===== src/rtl/seg7_pkg.sv =====
// Shared definitions for the 7-segment display blocks: segment bit positions,
// all-dark output codes and the hex-digit glyph table.
package seg7_pkg;

  // Bit position of each segment inside the 8-bit segment bus.
  typedef enum logic [2:0] {
    SEG_A  = 3'd0,
    SEG_B  = 3'd1,
    SEG_C  = 3'd2,
    SEG_D  = 3'd3,
    SEG_E  = 3'd4,
    SEG_F  = 3'd5,
    SEG_G  = 3'd6,
    SEG_DP = 3'd7
  } seg_idx_e;

  // Active-low "everything dark" codes for segments and digit enables.
  localparam logic [7:0] SEG_OFF = 8'hFF;
  localparam logic [3:0] DIG_OFF = 4'hF;

  // Active-high glyphs, bit 0 = segment a ... bit 6 = segment g.
  localparam logic [6:0] HEX7_LUT [16] = '{
    7'h3F, 7'h06, 7'h5B, 7'h4F, 7'h66, 7'h6D, 7'h7D, 7'h07,
    7'h7F, 7'h6F, 7'h77, 7'h7C, 7'h39, 7'h5E, 7'h79, 7'h71
  };

  function automatic logic [6:0] hex7(input logic [3:0] nib);
    return HEX7_LUT[nib];
  endfunction

endpackage


===== src/rtl/seg7_hex_decode.sv =====
// Combinational nibble to active-high 7-segment glyph (g..a).
module seg7_hex_decode
  import seg7_pkg::*;
(
  input  logic [3:0] nib,
  output logic [6:0] seg
);

  assign seg = hex7(nib);

endmodule


===== src/rtl/seg7_scan_driver.sv =====
// Time-multiplexed driver for a common-anode 4-digit 7-segment display.
// Each digit owns a slot of SCAN_DIV cycles; the first BLANK_CYC cycles of a
// slot keep every digit dark so the previous digit's glyph cannot ghost onto
// the next one. The digit's value is snapshotted in the last dark cycle, so
// input changes during the drive phase only show up in the next slot.
module seg7_scan_driver
  import seg7_pkg::*;
#(
  parameter int SCAN_DIV  = 2500,
  parameter int BLANK_CYC = 8,
  parameter int CNT_W     = 12
) (
  input  logic       CLK,
  input  logic       RST,
  input  logic [3:0] SEG_A_VAL,
  input  logic [3:0] SEG_B_VAL,
  input  logic [3:0] SEG_C_VAL,
  input  logic [3:0] SEG_D_VAL,
  input  logic [3:0] DP_IN,
  input  logic [3:0] BLANK_IN,
  output logic [7:0] SEG_N,
  output logic [3:0] DIG_N,
  output logic       FRAME_P
);

  localparam logic [CNT_W-1:0] CNT_LAST  = CNT_W'(SCAN_DIV - 1);
  localparam logic [CNT_W-1:0] CNT_SNAP  = CNT_W'(BLANK_CYC - 1);
  localparam logic [CNT_W-1:0] CNT_BLANK = CNT_W'(BLANK_CYC);

  logic [CNT_W-1:0] cnt_q, cnt_d;
  logic [1:0]       idx_q, idx_d;
  logic [3:0]       val_q, val_d;
  logic             dp_q, dp_d;
  logic             off_q, off_d;
  logic [7:0]       seg_n_q, seg_n_d;
  logic [3:0]       dig_n_q, dig_n_d;
  logic             frame_p_q, frame_p_d;

  logic [3:0]       nib_sel;
  logic [6:0]       glyph;

  seg7_hex_decode u_dec (
    .nib (val_q),
    .seg (glyph)
  );

  // Pick the nibble belonging to the digit currently being scanned.
  always_comb begin
    nib_sel = SEG_A_VAL;
    case (idx_q)
      2'd0:    nib_sel = SEG_A_VAL;
      2'd1:    nib_sel = SEG_B_VAL;
      2'd2:    nib_sel = SEG_C_VAL;
      default: nib_sel = SEG_D_VAL;
    endcase
  end

  // Slot sequencing, end-of-blanking snapshot and registered pin values.
  always_comb begin
    cnt_d     = cnt_q + CNT_W'(1);
    idx_d     = idx_q;
    val_d     = val_q;
    dp_d      = dp_q;
    off_d     = off_q;
    seg_n_d   = SEG_OFF;
    dig_n_d   = DIG_OFF;
    frame_p_d = 1'b0;

    if (cnt_q == CNT_LAST) begin
      cnt_d = '0;
      idx_d = idx_q + 2'd1;
    end

    if (cnt_q == CNT_SNAP) begin
      val_d = nib_sel;
      dp_d  = DP_IN[idx_q];
      off_d = BLANK_IN[idx_q];
    end

    // Digit enable is derived from idx alone, so at most one bit can be low.
    if (!(cnt_q < CNT_BLANK) && !off_q) begin
      dig_n_d = ~(4'b0001 << idx_q);
      seg_n_d = {~dp_q, ~glyph};
    end

    frame_p_d = (cnt_q == CNT_LAST) && (idx_q == 2'd3);
  end

  // State and output registers; reset darkens the display immediately.
  always_ff @(posedge CLK) begin
    if (RST) begin
      cnt_q     <= '0;
      idx_q     <= 2'd0;
      val_q     <= 4'd0;
      dp_q      <= 1'b0;
      off_q     <= 1'b1;
      seg_n_q   <= SEG_OFF;
      dig_n_q   <= DIG_OFF;
      frame_p_q <= 1'b0;
    end else begin
      cnt_q     <= cnt_d;
      idx_q     <= idx_d;
      val_q     <= val_d;
      dp_q      <= dp_d;
      off_q     <= off_d;
      seg_n_q   <= seg_n_d;
      dig_n_q   <= dig_n_d;
      frame_p_q <= frame_p_d;
    end
  end

  assign SEG_N   = seg_n_q;
  assign DIG_N   = dig_n_q;
  assign FRAME_P = frame_p_q;

endmodule


===== config.mk =====
export PLATFORM = asap7
export DESIGN_NAME = seg7_scan_driver
export DESIGN_NICKNAME = d
export VERILOG_FILES = /design/src/rtl/seg7_pkg.sv /design/src/rtl/seg7_hex_decode.sv /design/src/rtl/seg7_scan_driver.sv
export SDC_FILE = /design/constraint.sdc
export NUM_CORES = 1
export LEC_CHECK = 0
export BUFFER_PORTS_ARGS = -buffer_cell BUFx2_ASAP7_75t_R
export CORE_MARGIN = 1.2
export CORE_UTILIZATION = 59
export CORNER = BC
export DETAILED_ROUTE_END_ITERATION = 10
export PLACE_DENSITY = 0.85
export SETUP_SLACK_MARGIN = 10.0
export SYNTH_ARGS = -nofsm -noshare
export SYNTH_HDL_FRONTEND = slang
export SYNTH_SLANG_ARGS = --single-unit

===== constraint.sdc =====
# times in ps, capacitances in fF
create_clock -name CLK -period 330 [get_ports CLK]
set_input_delay 16.5 -clock CLK [delete_from_list [all_inputs] [get_ports CLK]]
set_output_delay 16.5 -clock CLK [all_outputs]
set_load 2 [all_outputs]

==> results of run 1 <==
## final cells by class
| type | count | area share (%) |
|---|---|---|
| Inverter | 33 | 4.95 |
| Multi-Input combinational cell | 121 | 44.6 |
| Sequential cell | 33 | 33.0 |
| Clock buffer | 8 | 2.85 |
| Tap cell | 46 | 4.60 |
| Timing Repair Buffer | 40 | 9.99 |
## cells by family after synthesis
logic type / share of synthesized area [%]
and+or+nand+nor: 29.6
adders and majority gates: 0.519
AOI/OAI and AO/OA: 18.2
buffers and inverters: 10.4
DFF: 38.1
xor gates and xnor gates: 3.17
## routing by layer
layer | track usage (%) | share of wire, % | vias up
M7 | 0 | 0 | -
M6 | 0 | 0 | 0
M5 | 2.01 | 2.7 | 0
M4 | 4.90 | 15 | 11
M3 | 10.5 | 41 | 86
M2 | 12.9 | 40 | 792
M1 | - | - | 737
## power by group
part	internal, mW	total, mW	leakage [nW]	switching (mW)
clock	0.0552	0.105	0.620	0.0497
sequential	0.151	0.154	4.89	0.00307
combinational	0.0116	0.0192	12.9	0.00752
total	0.218	0.278	18.4	0.0603
## placed cells by master, fill, tap and decap left out, drive strengths merged, types with 2 or more instances in the layout
cell type	count
OR5	2
OR2	3
AND3	15
INV	33
OR3	11
AND4	2
OR4	2
NOR2	5
OA211	17
NOR3	2
AO21	6
XNOR2	2
OA21	4
AND5	2
AO221	4
BUF	48
AND2	10
OAI21	7
XOR2	3
DFFHQN	33
NAND2	20
## registers in the layout, summed over array words and instances (netlist names)
| signal | flops |
|---|---|
| DIG_N | 4 |
| idx_q | 2 |
| dp_q | 1 |
| SEG_N | 8 |
| val_q | 4 |
| cnt_q | 12 |
| off_q | 1 |
| FRAME_P | 1 |
## worst reg2reg max path: cells and delay by family, from the launching register on
family / cells / stage delay [ps]
simple gates: 3 / 102
flops: 1 / 59
xor+xnor: 1 / 29
## per-stage QoR
step / util (%) / hold slack (ps)
floorplan: - / 11.8
global placement: 70.1 / 30.6
detailed placement: 70.1 / 31.4
CTS: 72.5 / 6.07
global route: 72.5 / 5.98
finish: 72.5 / 7.52
## path summary, 6_finish.rpt
check / depth (start not counted) / slack, ps / from / endpoint
hold / removal: 3 / 8 / RST / off_q
setup reg to reg: 4 / 133 / cnt_q[0] / cnt_q[8]
hold reg to reg: 1 / 42 / dp_q / dp_q
setup / recovery: 4 / 133 / cnt_q[0] / cnt_q[8]
==> impl_metrics.env, run 1 <==
export IMPL_drt_m2_wl_um=152
export IMPL_grt_max_degree=29
export IMPL_netlist_area_um2=25.3
export IMPL_setup_ws_ps=133
export IMPL_core_area_um2=40.2
export IMPL_synthesis_nets=227
export IMPL_wl_per_cell_um=1.34
export IMPL_setup_viol_count_final=0
export IMPL_grt_overflow_total=0
export IMPL_worstPathCellList="OR5x2 -> OR4x1 -> XOR2x2 -> AND2x4"
export IMPL_hold_viol_final=0
export IMPL_nets=260
export IMPL_drt_iter0_drc=27
export IMPL_leakage_nw=18.4
export IMPL_synth_area_leaders="DFFHQNx1 (38%), OA211x2 (7.8%), NAND2x1 (6.9%), INVx1 (5.7%), AND3x1 (4.8%)"
export IMPL_place_inst=271
export IMPL_antennaDiodeCount=0
export IMPL_antenna_left=0
export IMPL_ys_seq_area_share_pct=38.1
export IMPL_post_cts_setup_buffers=0
export IMPL_avgSynthCellArea_um2=0.126
export IMPL_h_tree_depth=2
export IMPL_synth_main_ff_cell="DFFHQNx1"
export IMPL_synth_warnings=1
export IMPL_peakVddDrop_mv=3.01
export IMPL_fin_crit_sh_pct=59.6
export IMPL_cts_hold_buf=2
export IMPL_ys_types=33
export IMPL_placed_area_um2=28.2
export IMPL_crit_family="simple AND/OR/NAND/NOR gates"
export IMPL_worstSetupStartpointType="flip-flop"
export IMPL_num_vias=1626
export IMPL_io_buffers=38
export IMPL_maxCapViolations=0
export IMPL_yosys_register_bits=33
export IMPL_rsz0062_at_grt="false"
export IMPL_grt_usage_pct=6.11
export IMPL_multi_input_area_um2=13.0
export IMPL_root_buffer="BUFx2"
export IMPL_dieArea_um2=80.0
export IMPL_powerDensity_nw_per_um2=9540
export IMPL_avgViaCountPerCell=5.79
export IMPL_finalSetupTns_ps=0
export IMPL_hold_path_class="in -> reg"
export IMPL_fp_dieH_um=8.94
export IMPL_drive_gt1_share_pct=39.6
export IMPL_routed_wl_m3_um=156
export IMPL_clockBufferDepth=2
export IMPL_power_total_uw=278
export IMPL_die_w_um=8.94
export IMPL_ioPinCount=39
export IMPL_instances_no_fill=281
export IMPL_path_max_fanout=7
export IMPL_postSynthCellCount=201
export IMPL_postLayoutCellArea_um2=29.2
export IMPL_grt_pass1_vias=1530
export IMPL_cp_num_buf_inv=0
export IMPL_drc=0
export IMPL_cp_required_ps=360
export IMPL_numCtsBuffers=5
export IMPL_outcome="finished, final reports clean"
export IMPL_dp_slack_ps=134
export IMPL_dr_pass1_iters=3
export IMPL_cpMaxStageDelayCell="DFFHQNx1"
export IMPL_slowest_delay_ps=59
export IMPL_hpwlAfterDp_um=293
export IMPL_cts_tree="built"
export IMPL_cts_clk_slew_worst_paths_ps=23
export IMPL_wl_m4_um=56
export IMPL_crit_arrival_ps=226
export IMPL_initial_utilization_pct=62.8
export IMPL_period_needed_ps=197
export IMPL_rows=23
export IMPL_max_freq_mhz=5090
export IMPL_cp_end_kind="flip-flop"
export IMPL_synth_common_cells="DFFHQNx1 (33), INVx1 (33), NAND2x1 (20)"
export IMPL_nFillCells=199
export IMPL_worstSkewPairLatency_ps=37
export IMPL_area_growth_pct=15.5
export IMPL_slew_headroom_pct=48.9
export IMPL_grt_pass1_wl_um=631
export IMPL_yosys_area_top_type="DFFHQNx1"
export IMPL_tightest_slew_ps=163
export IMPL_ff_latch_area_um2=9.62
export IMPL_drt_total_wl_um=376
export IMPL_critical_path_class="reg -> reg"
export IMPL_routabilityCongestion=0.484
export IMPL_ys_async_sr_fraction_pct=0
export IMPL_numClockSinks=33
export IMPL_yosysTopAreaCellShare_pct=38.1
export IMPL_final_setup_skew_ps=3.39
export IMPL_cts_resized=0
export IMPL_final_max_slew_viol_count=0
(Power assumes the default switching activity.)
==> run 2: changes to the inputs <==
Settings changed: CORE_UTILIZATION 59 to 55, PLACE_DENSITY 0.85 to 0.81.
Clock period 330 ps to 198 ps, I/O delays scaled along.
==> impl_metrics.env, run 2 (same netlist as run 1, synthesis figures left out) <==
export IMPL_cts_clk_slew_worst_paths_ps=22
export IMPL_slowest_delay_ps=50
export IMPL_grt_max_degree=29
export IMPL_m2_usage_pct=14.0
export IMPL_num_vias=1736
export IMPL_setup_viol_count_final=0
export IMPL_leakage_nw=19.8
export IMPL_worstPathCellList="OR5x2 -> OR4x1 -> XOR2x2 -> AND2x4"
export IMPL_critical_path_class="reg -> reg"
export IMPL_grt_pass1_wl_um=661
export IMPL_fin_util_pct=69.1
export IMPL_ioPinCount=39
export IMPL_final_common_cell="BUFx2"
export IMPL_h_tree_depth=2
export IMPL_wl_m4_um=47
export IMPL_drt_m2_wl_um=162
export IMPL_rsz0062_at_grt="false"
export IMPL_place_inst=283
export IMPL_area_growth_pct=18.7
export IMPL_dieArea_um2=84.2
export IMPL_grt_use_m3_pct=9.52
export IMPL_slew_headroom_pct=78.3
export IMPL_placed_area_um2=29.1
export IMPL_final_max_slew_viol_count=0
export IMPL_grt_pass1_vias=1552
export IMPL_worstSkewPairLatency_ps=37
export IMPL_regMostFlops="cnt_q"
export IMPL_power_total_uw=430
export IMPL_numClockSinks=33
export IMPL_tightest_slew_ps=69.5
export IMPL_cts_resized=0
export IMPL_finalSetupTns_ps=0
export IMPL_drt_total_wl_um=391
export IMPL_core_area_um2=43.4
export IMPL_reg2reg_from="cnt_q[3]"
export IMPL_min_from="RST"
export IMPL_drt_iter0_drc=47
export IMPL_dr_pass1_iters=3
export IMPL_root_buffer="BUFx2"
export IMPL_grt_overflow_total=0
export IMPL_routed_wl_m3_um=167
export IMPL_antennaDiodeCount=0
export IMPL_instances_no_fill=294
export IMPL_peakVddDrop_mv=4.00
export IMPL_fin_hold_ws_ps=1.46
export IMPL_drc=0
export IMPL_crit_arrival_ps=212
export IMPL_nets=271
export IMPL_clockBufferDepth=2
export IMPL_cts_tree="built"
export IMPL_fin_crit_sh_pct=92.5
export IMPL_path_max_fanout=7
export IMPL_crit_family="simple AND/OR/NAND/NOR gates"
export IMPL_initial_utilization_pct=58.2
export IMPL_startpoint="cnt_q[3]"
export IMPL_cpMaxStageDelayCell="OR5x2"
export IMPL_numCtsBuffers=5
export IMPL_setup_ws_ps=14.8
export IMPL_drive_gt1_share_pct=42.3
export IMPL_hold_viol_final=0
export IMPL_final_setup_skew_ps=3.14
export IMPL_fp_dieH_um=9.18
export IMPL_hold_path_class="in -> reg"
export IMPL_postLayoutCellArea_um2=30.0
export IMPL_nFillCells=221
export IMPL_max_freq_mhz=5460
export IMPL_hpwlAfterDp_um=311
export IMPL_top_usage_layer="M2"
export IMPL_mostFrequentLayoutCells="BUFx2 (46), DFFHQNx1 (33), INVx1 (33), NAND2x1 (20), OA211x2 (17)"
export IMPL_dp_slack_ps=12.9
export IMPL_wl_per_cell_um=1.33
export IMPL_cp_end_kind="flip-flop"
export IMPL_grt_usage_pct=5.86
export IMPL_cp_required_ps=227
export IMPL_worstSetupStartpointType="flip-flop"
export IMPL_cp_num_buf_inv=0
export IMPL_period_needed_ps=183
export IMPL_use_m4_pct=3.24
export IMPL_outcome="finished, final reports clean"
export IMPL_largest_reg_flops=12
export IMPL_maxCapViolations=0
export IMPL_powerDensity_nw_per_um2=14300
export IMPL_avgViaCountPerCell=5.90
export IMPL_rows=24
export IMPL_io_buffers=38
export IMPL_die_w_um=9.18
export IMPL_antenna_left=0
export IMPL_routabilityCongestion=0.493
run 2: per-layer routing:
layer	vias to the layer above	share of wire (%)
M1	759	-
M2	867	41
M3	93	43
M4	17	12
M5	0	3.6
M6	0	0
M7	-	0
run 2: area by class of cell:
cell class	instances	area [µm²]	area share [%]
Tap cell	48	1.40	4.67
Clock inverter	1	0.0729	0.243
Multi-Input combinational cell	121	13.0	43.4
Timing Repair Buffer	51	3.88	12.9
Sequential cell	33	9.62	32.1
Clock buffer	7	0.554	1.85
Inverter	33	1.44	4.81
run 2: power breakdown:
group | internal [mW] | total (mW) | switching [mW]
logic | 0.0217 | 0.0385 | 0.0167
registers | 0.252 | 0.254 | 0.00164
clock network | 0.0552 | 0.138 | 0.0830
run 2: worst register-to-register path, delay by kind of cell, from the launching register on:
kind             cells  stage delay [ps]
AND/OR/NAND/NOR      3              100
XOR/XNOR             1               28
flip-flops           1               47
run 2: worst paths after layout:
path,endpoint,cells past startpoint,slack [ps]
worst min-delay path,off_q,3,1
worst max-delay path,cnt_q[8],4,15
worst max register to register,cnt_q[8],4,15
worst min register to register,dp_q,1,40
run 2: repair_timing:
item | 4_1_cts | 5_1_grt
endpoints found under the setup margin | 0 | 1
hold endpoints to repair | 2 | 0
setup buffers | 0 | 1
hold buffers | 2 | 0
==> run 3: changes to the inputs <==
--- a/config.mk
+++ b/config.mk
@@ -6,9 +6,10 @@
 export NUM_CORES = 1
 export LEC_CHECK = 0
-export BUFFER_PORTS_ARGS = -buffer_cell BUFx2_ASAP7_75t_R
+export BUFFER_PORTS_ARGS = -buffer_cell BUFx3_ASAP7_75t_R
 export CORE_MARGIN = 1.2
 export CORE_UTILIZATION = 55
 export CORNER = BC
 export DETAILED_ROUTE_END_ITERATION = 10
+export MAX_ROUTING_LAYER = M5
 export PLACE_DENSITY = 0.81
 export SETUP_SLACK_MARGIN = 10.0
==> constraint.sdc (replaced) <==
# times in ps, capacitances in fF
create_clock -name CLK -period 198 [get_ports CLK]
set_input_delay 19.8 -clock CLK [delete_from_list [all_inputs] [get_ports CLK]]
set_output_delay 19.8 -clock CLK [all_outputs]
set_load 2 [all_outputs]
==> impl_metrics.env, run 3 (same netlist as run 1, synthesis figures left out) <==
export IMPL_worstSetupStartpointType="flip-flop"
export IMPL_drt_total_wl_um=379
export IMPL_maxCapViolations=0
export IMPL_wl_per_cell_um=1.30
export IMPL_grt_usage_pct=7.56
export IMPL_period_needed_ps=184
export IMPL_ff_latch_area_um2=9.62
export IMPL_placed_area_um2=29.7
export IMPL_die_w_um=9.18
export IMPL_rsz0062_at_grt="false"
export IMPL_power_total_uw=471
export IMPL_initial_utilization_pct=58.2
export IMPL_dr_pass1_iters=3
export IMPL_grt_pass1_wl_um=654
export IMPL_finalSetupTns_ps=0
export IMPL_peakVddDrop_mv=3.79
export IMPL_cts_clk_slew_worst_paths_ps=23
export IMPL_outcome="finished, final reports clean"
export IMPL_grt_pass1_vias=1573
export IMPL_worstSkewPairLatency_ps=37
export IMPL_cp_end_kind="flip-flop"
export IMPL_ioPinCount=39
export IMPL_drc=0
export IMPL_largest_reg_flops=12
export IMPL_fin_crit_sh_pct=93.0
export IMPL_postLayoutCellArea_um2=30.6
export IMPL_cp_required_ps=228
export IMPL_num_vias=1740
export IMPL_endpoint="cnt_q[8]"
export IMPL_multi_input_area_um2=13.0
export IMPL_crit_arrival_ps=214
export IMPL_reg2reg_from="cnt_q[3]"
export IMPL_area_growth_pct=21.1
export IMPL_drt_iter0_drc=22
export IMPL_setup_viol_count_final=0
export IMPL_hold_path_class="in -> reg"
export IMPL_io_buffers=38
export IMPL_fin_hold_ws_ps=1.31
export IMPL_h_tree_depth=2
export IMPL_regMostFlops="cnt_q"
export IMPL_grt_overflow_total=0
export IMPL_hold_viol_final=0
export IMPL_max_freq_mhz=5430
export IMPL_avgViaCountPerCell=5.96
export IMPL_dieArea_um2=84.2
export IMPL_critical_path_class="reg -> reg"
export IMPL_antennaDiodeCount=0
export IMPL_leakage_nw=21.0
export IMPL_drive_gt1_share_pct=41.8
export IMPL_numCtsBuffers=5
export IMPL_final_max_slew_viol_count=0
export IMPL_tightest_slew_ps=69.6
export IMPL_post_cts_setup_buffers=0
export IMPL_min_from="RST"
export IMPL_routabilityCongestion=0.524
export IMPL_final_common_cell="BUFx3"
export IMPL_r2r_slack_ps=14
export IMPL_fp_dieH_um=9.18
export IMPL_root_buffer="BUFx2"
export IMPL_reg2reg_to="cnt_q[8]"
export IMPL_hpwlAfterDp_um=309
export IMPL_numClockSinks=33
export IMPL_core_area_um2=43.4
export IMPL_path_max_fanout=7
export IMPL_cts_resized=0
export IMPL_cts_hold_buf=1
export IMPL_final_setup_skew_ps=2.69
export IMPL_nFillCells=233
export IMPL_mostFrequentLayoutCells="BUFx3 (48), DFFHQNx1 (33), INVx1 (33), NAND2x1 (20), OA211x2 (17)"
export IMPL_slew_headroom_pct=78.2
export IMPL_cts_tree="built"
export IMPL_antenna_left=0
export IMPL_powerDensity_nw_per_um2=15400
export IMPL_r2r_cells=4
export IMPL_clockBufferDepth=2
export IMPL_rows=24
export IMPL_startpoint="cnt_q[3]"
export IMPL_grt_max_degree=29
export IMPL_nets=269
## run 3: cell types whose count changed in the layout (fill, tap and decap cells not counted)
| cell | delta |
|---|---|
| BUFx12 | +1 |
| BUFx2 | -40 |
| BUFx3 | +37 |
| BUFx4f | +1 |
| INVx3 | -1 |
## run 3: worst min-delay path by stage
stage           end  slack (ps)  cells after the start
2_1_floorplan  dp_q          15                      1
3_3_place_gp   dp_q          31                      2
3_5_place_dp   dp_q          32                      2
4_1_cts        dp_q         0.8                      3
5_1_grt        dp_q         0.6                      3
6_report       dp_q           1                      3
## run 3: critical path, cell delays in order, from the launching register on
cell and delay [ps]:
DFFHQNx1 48, OR5x2 50, OR4x1 36, XOR2x2 29, AND2x4 13
## run 3: layout make-up
class                           count  area share (%)
Multi-Input combinational cell    121            42.6
Tap cell                           48            4.58
Inverter                           33            4.72
Timing Repair Buffer               49            14.0
Clock buffer                        8            2.72
Sequential cell                    33            31.5
## run 3: report_power, final
group	internal (mW)	switching [mW]
registers	0.252	0.00155
logic	0.0252	0.0162
clock network	0.0921	0.0842
total	0.369	0.102
## run 3: metal layers
metal  wire [µm]  GRT usage, %
M5            15          2.32
M4            36          2.47
M2           168          13.7
M6             0             -
M3           158          9.96
M7             0             -
## run 3: per-stage QoR
stage | util [%] | cells | worst slack, ps
floorplan | - | 201 | 11.1
global placement | 68.4 | 283 | 14.1
detailed placement | 68.4 | 283 | 12.7
CTS | 70.5 | 292 | 14.8
global route | 70.5 | 292 | 10.4
finish | 70.5 | 292 | 13.8
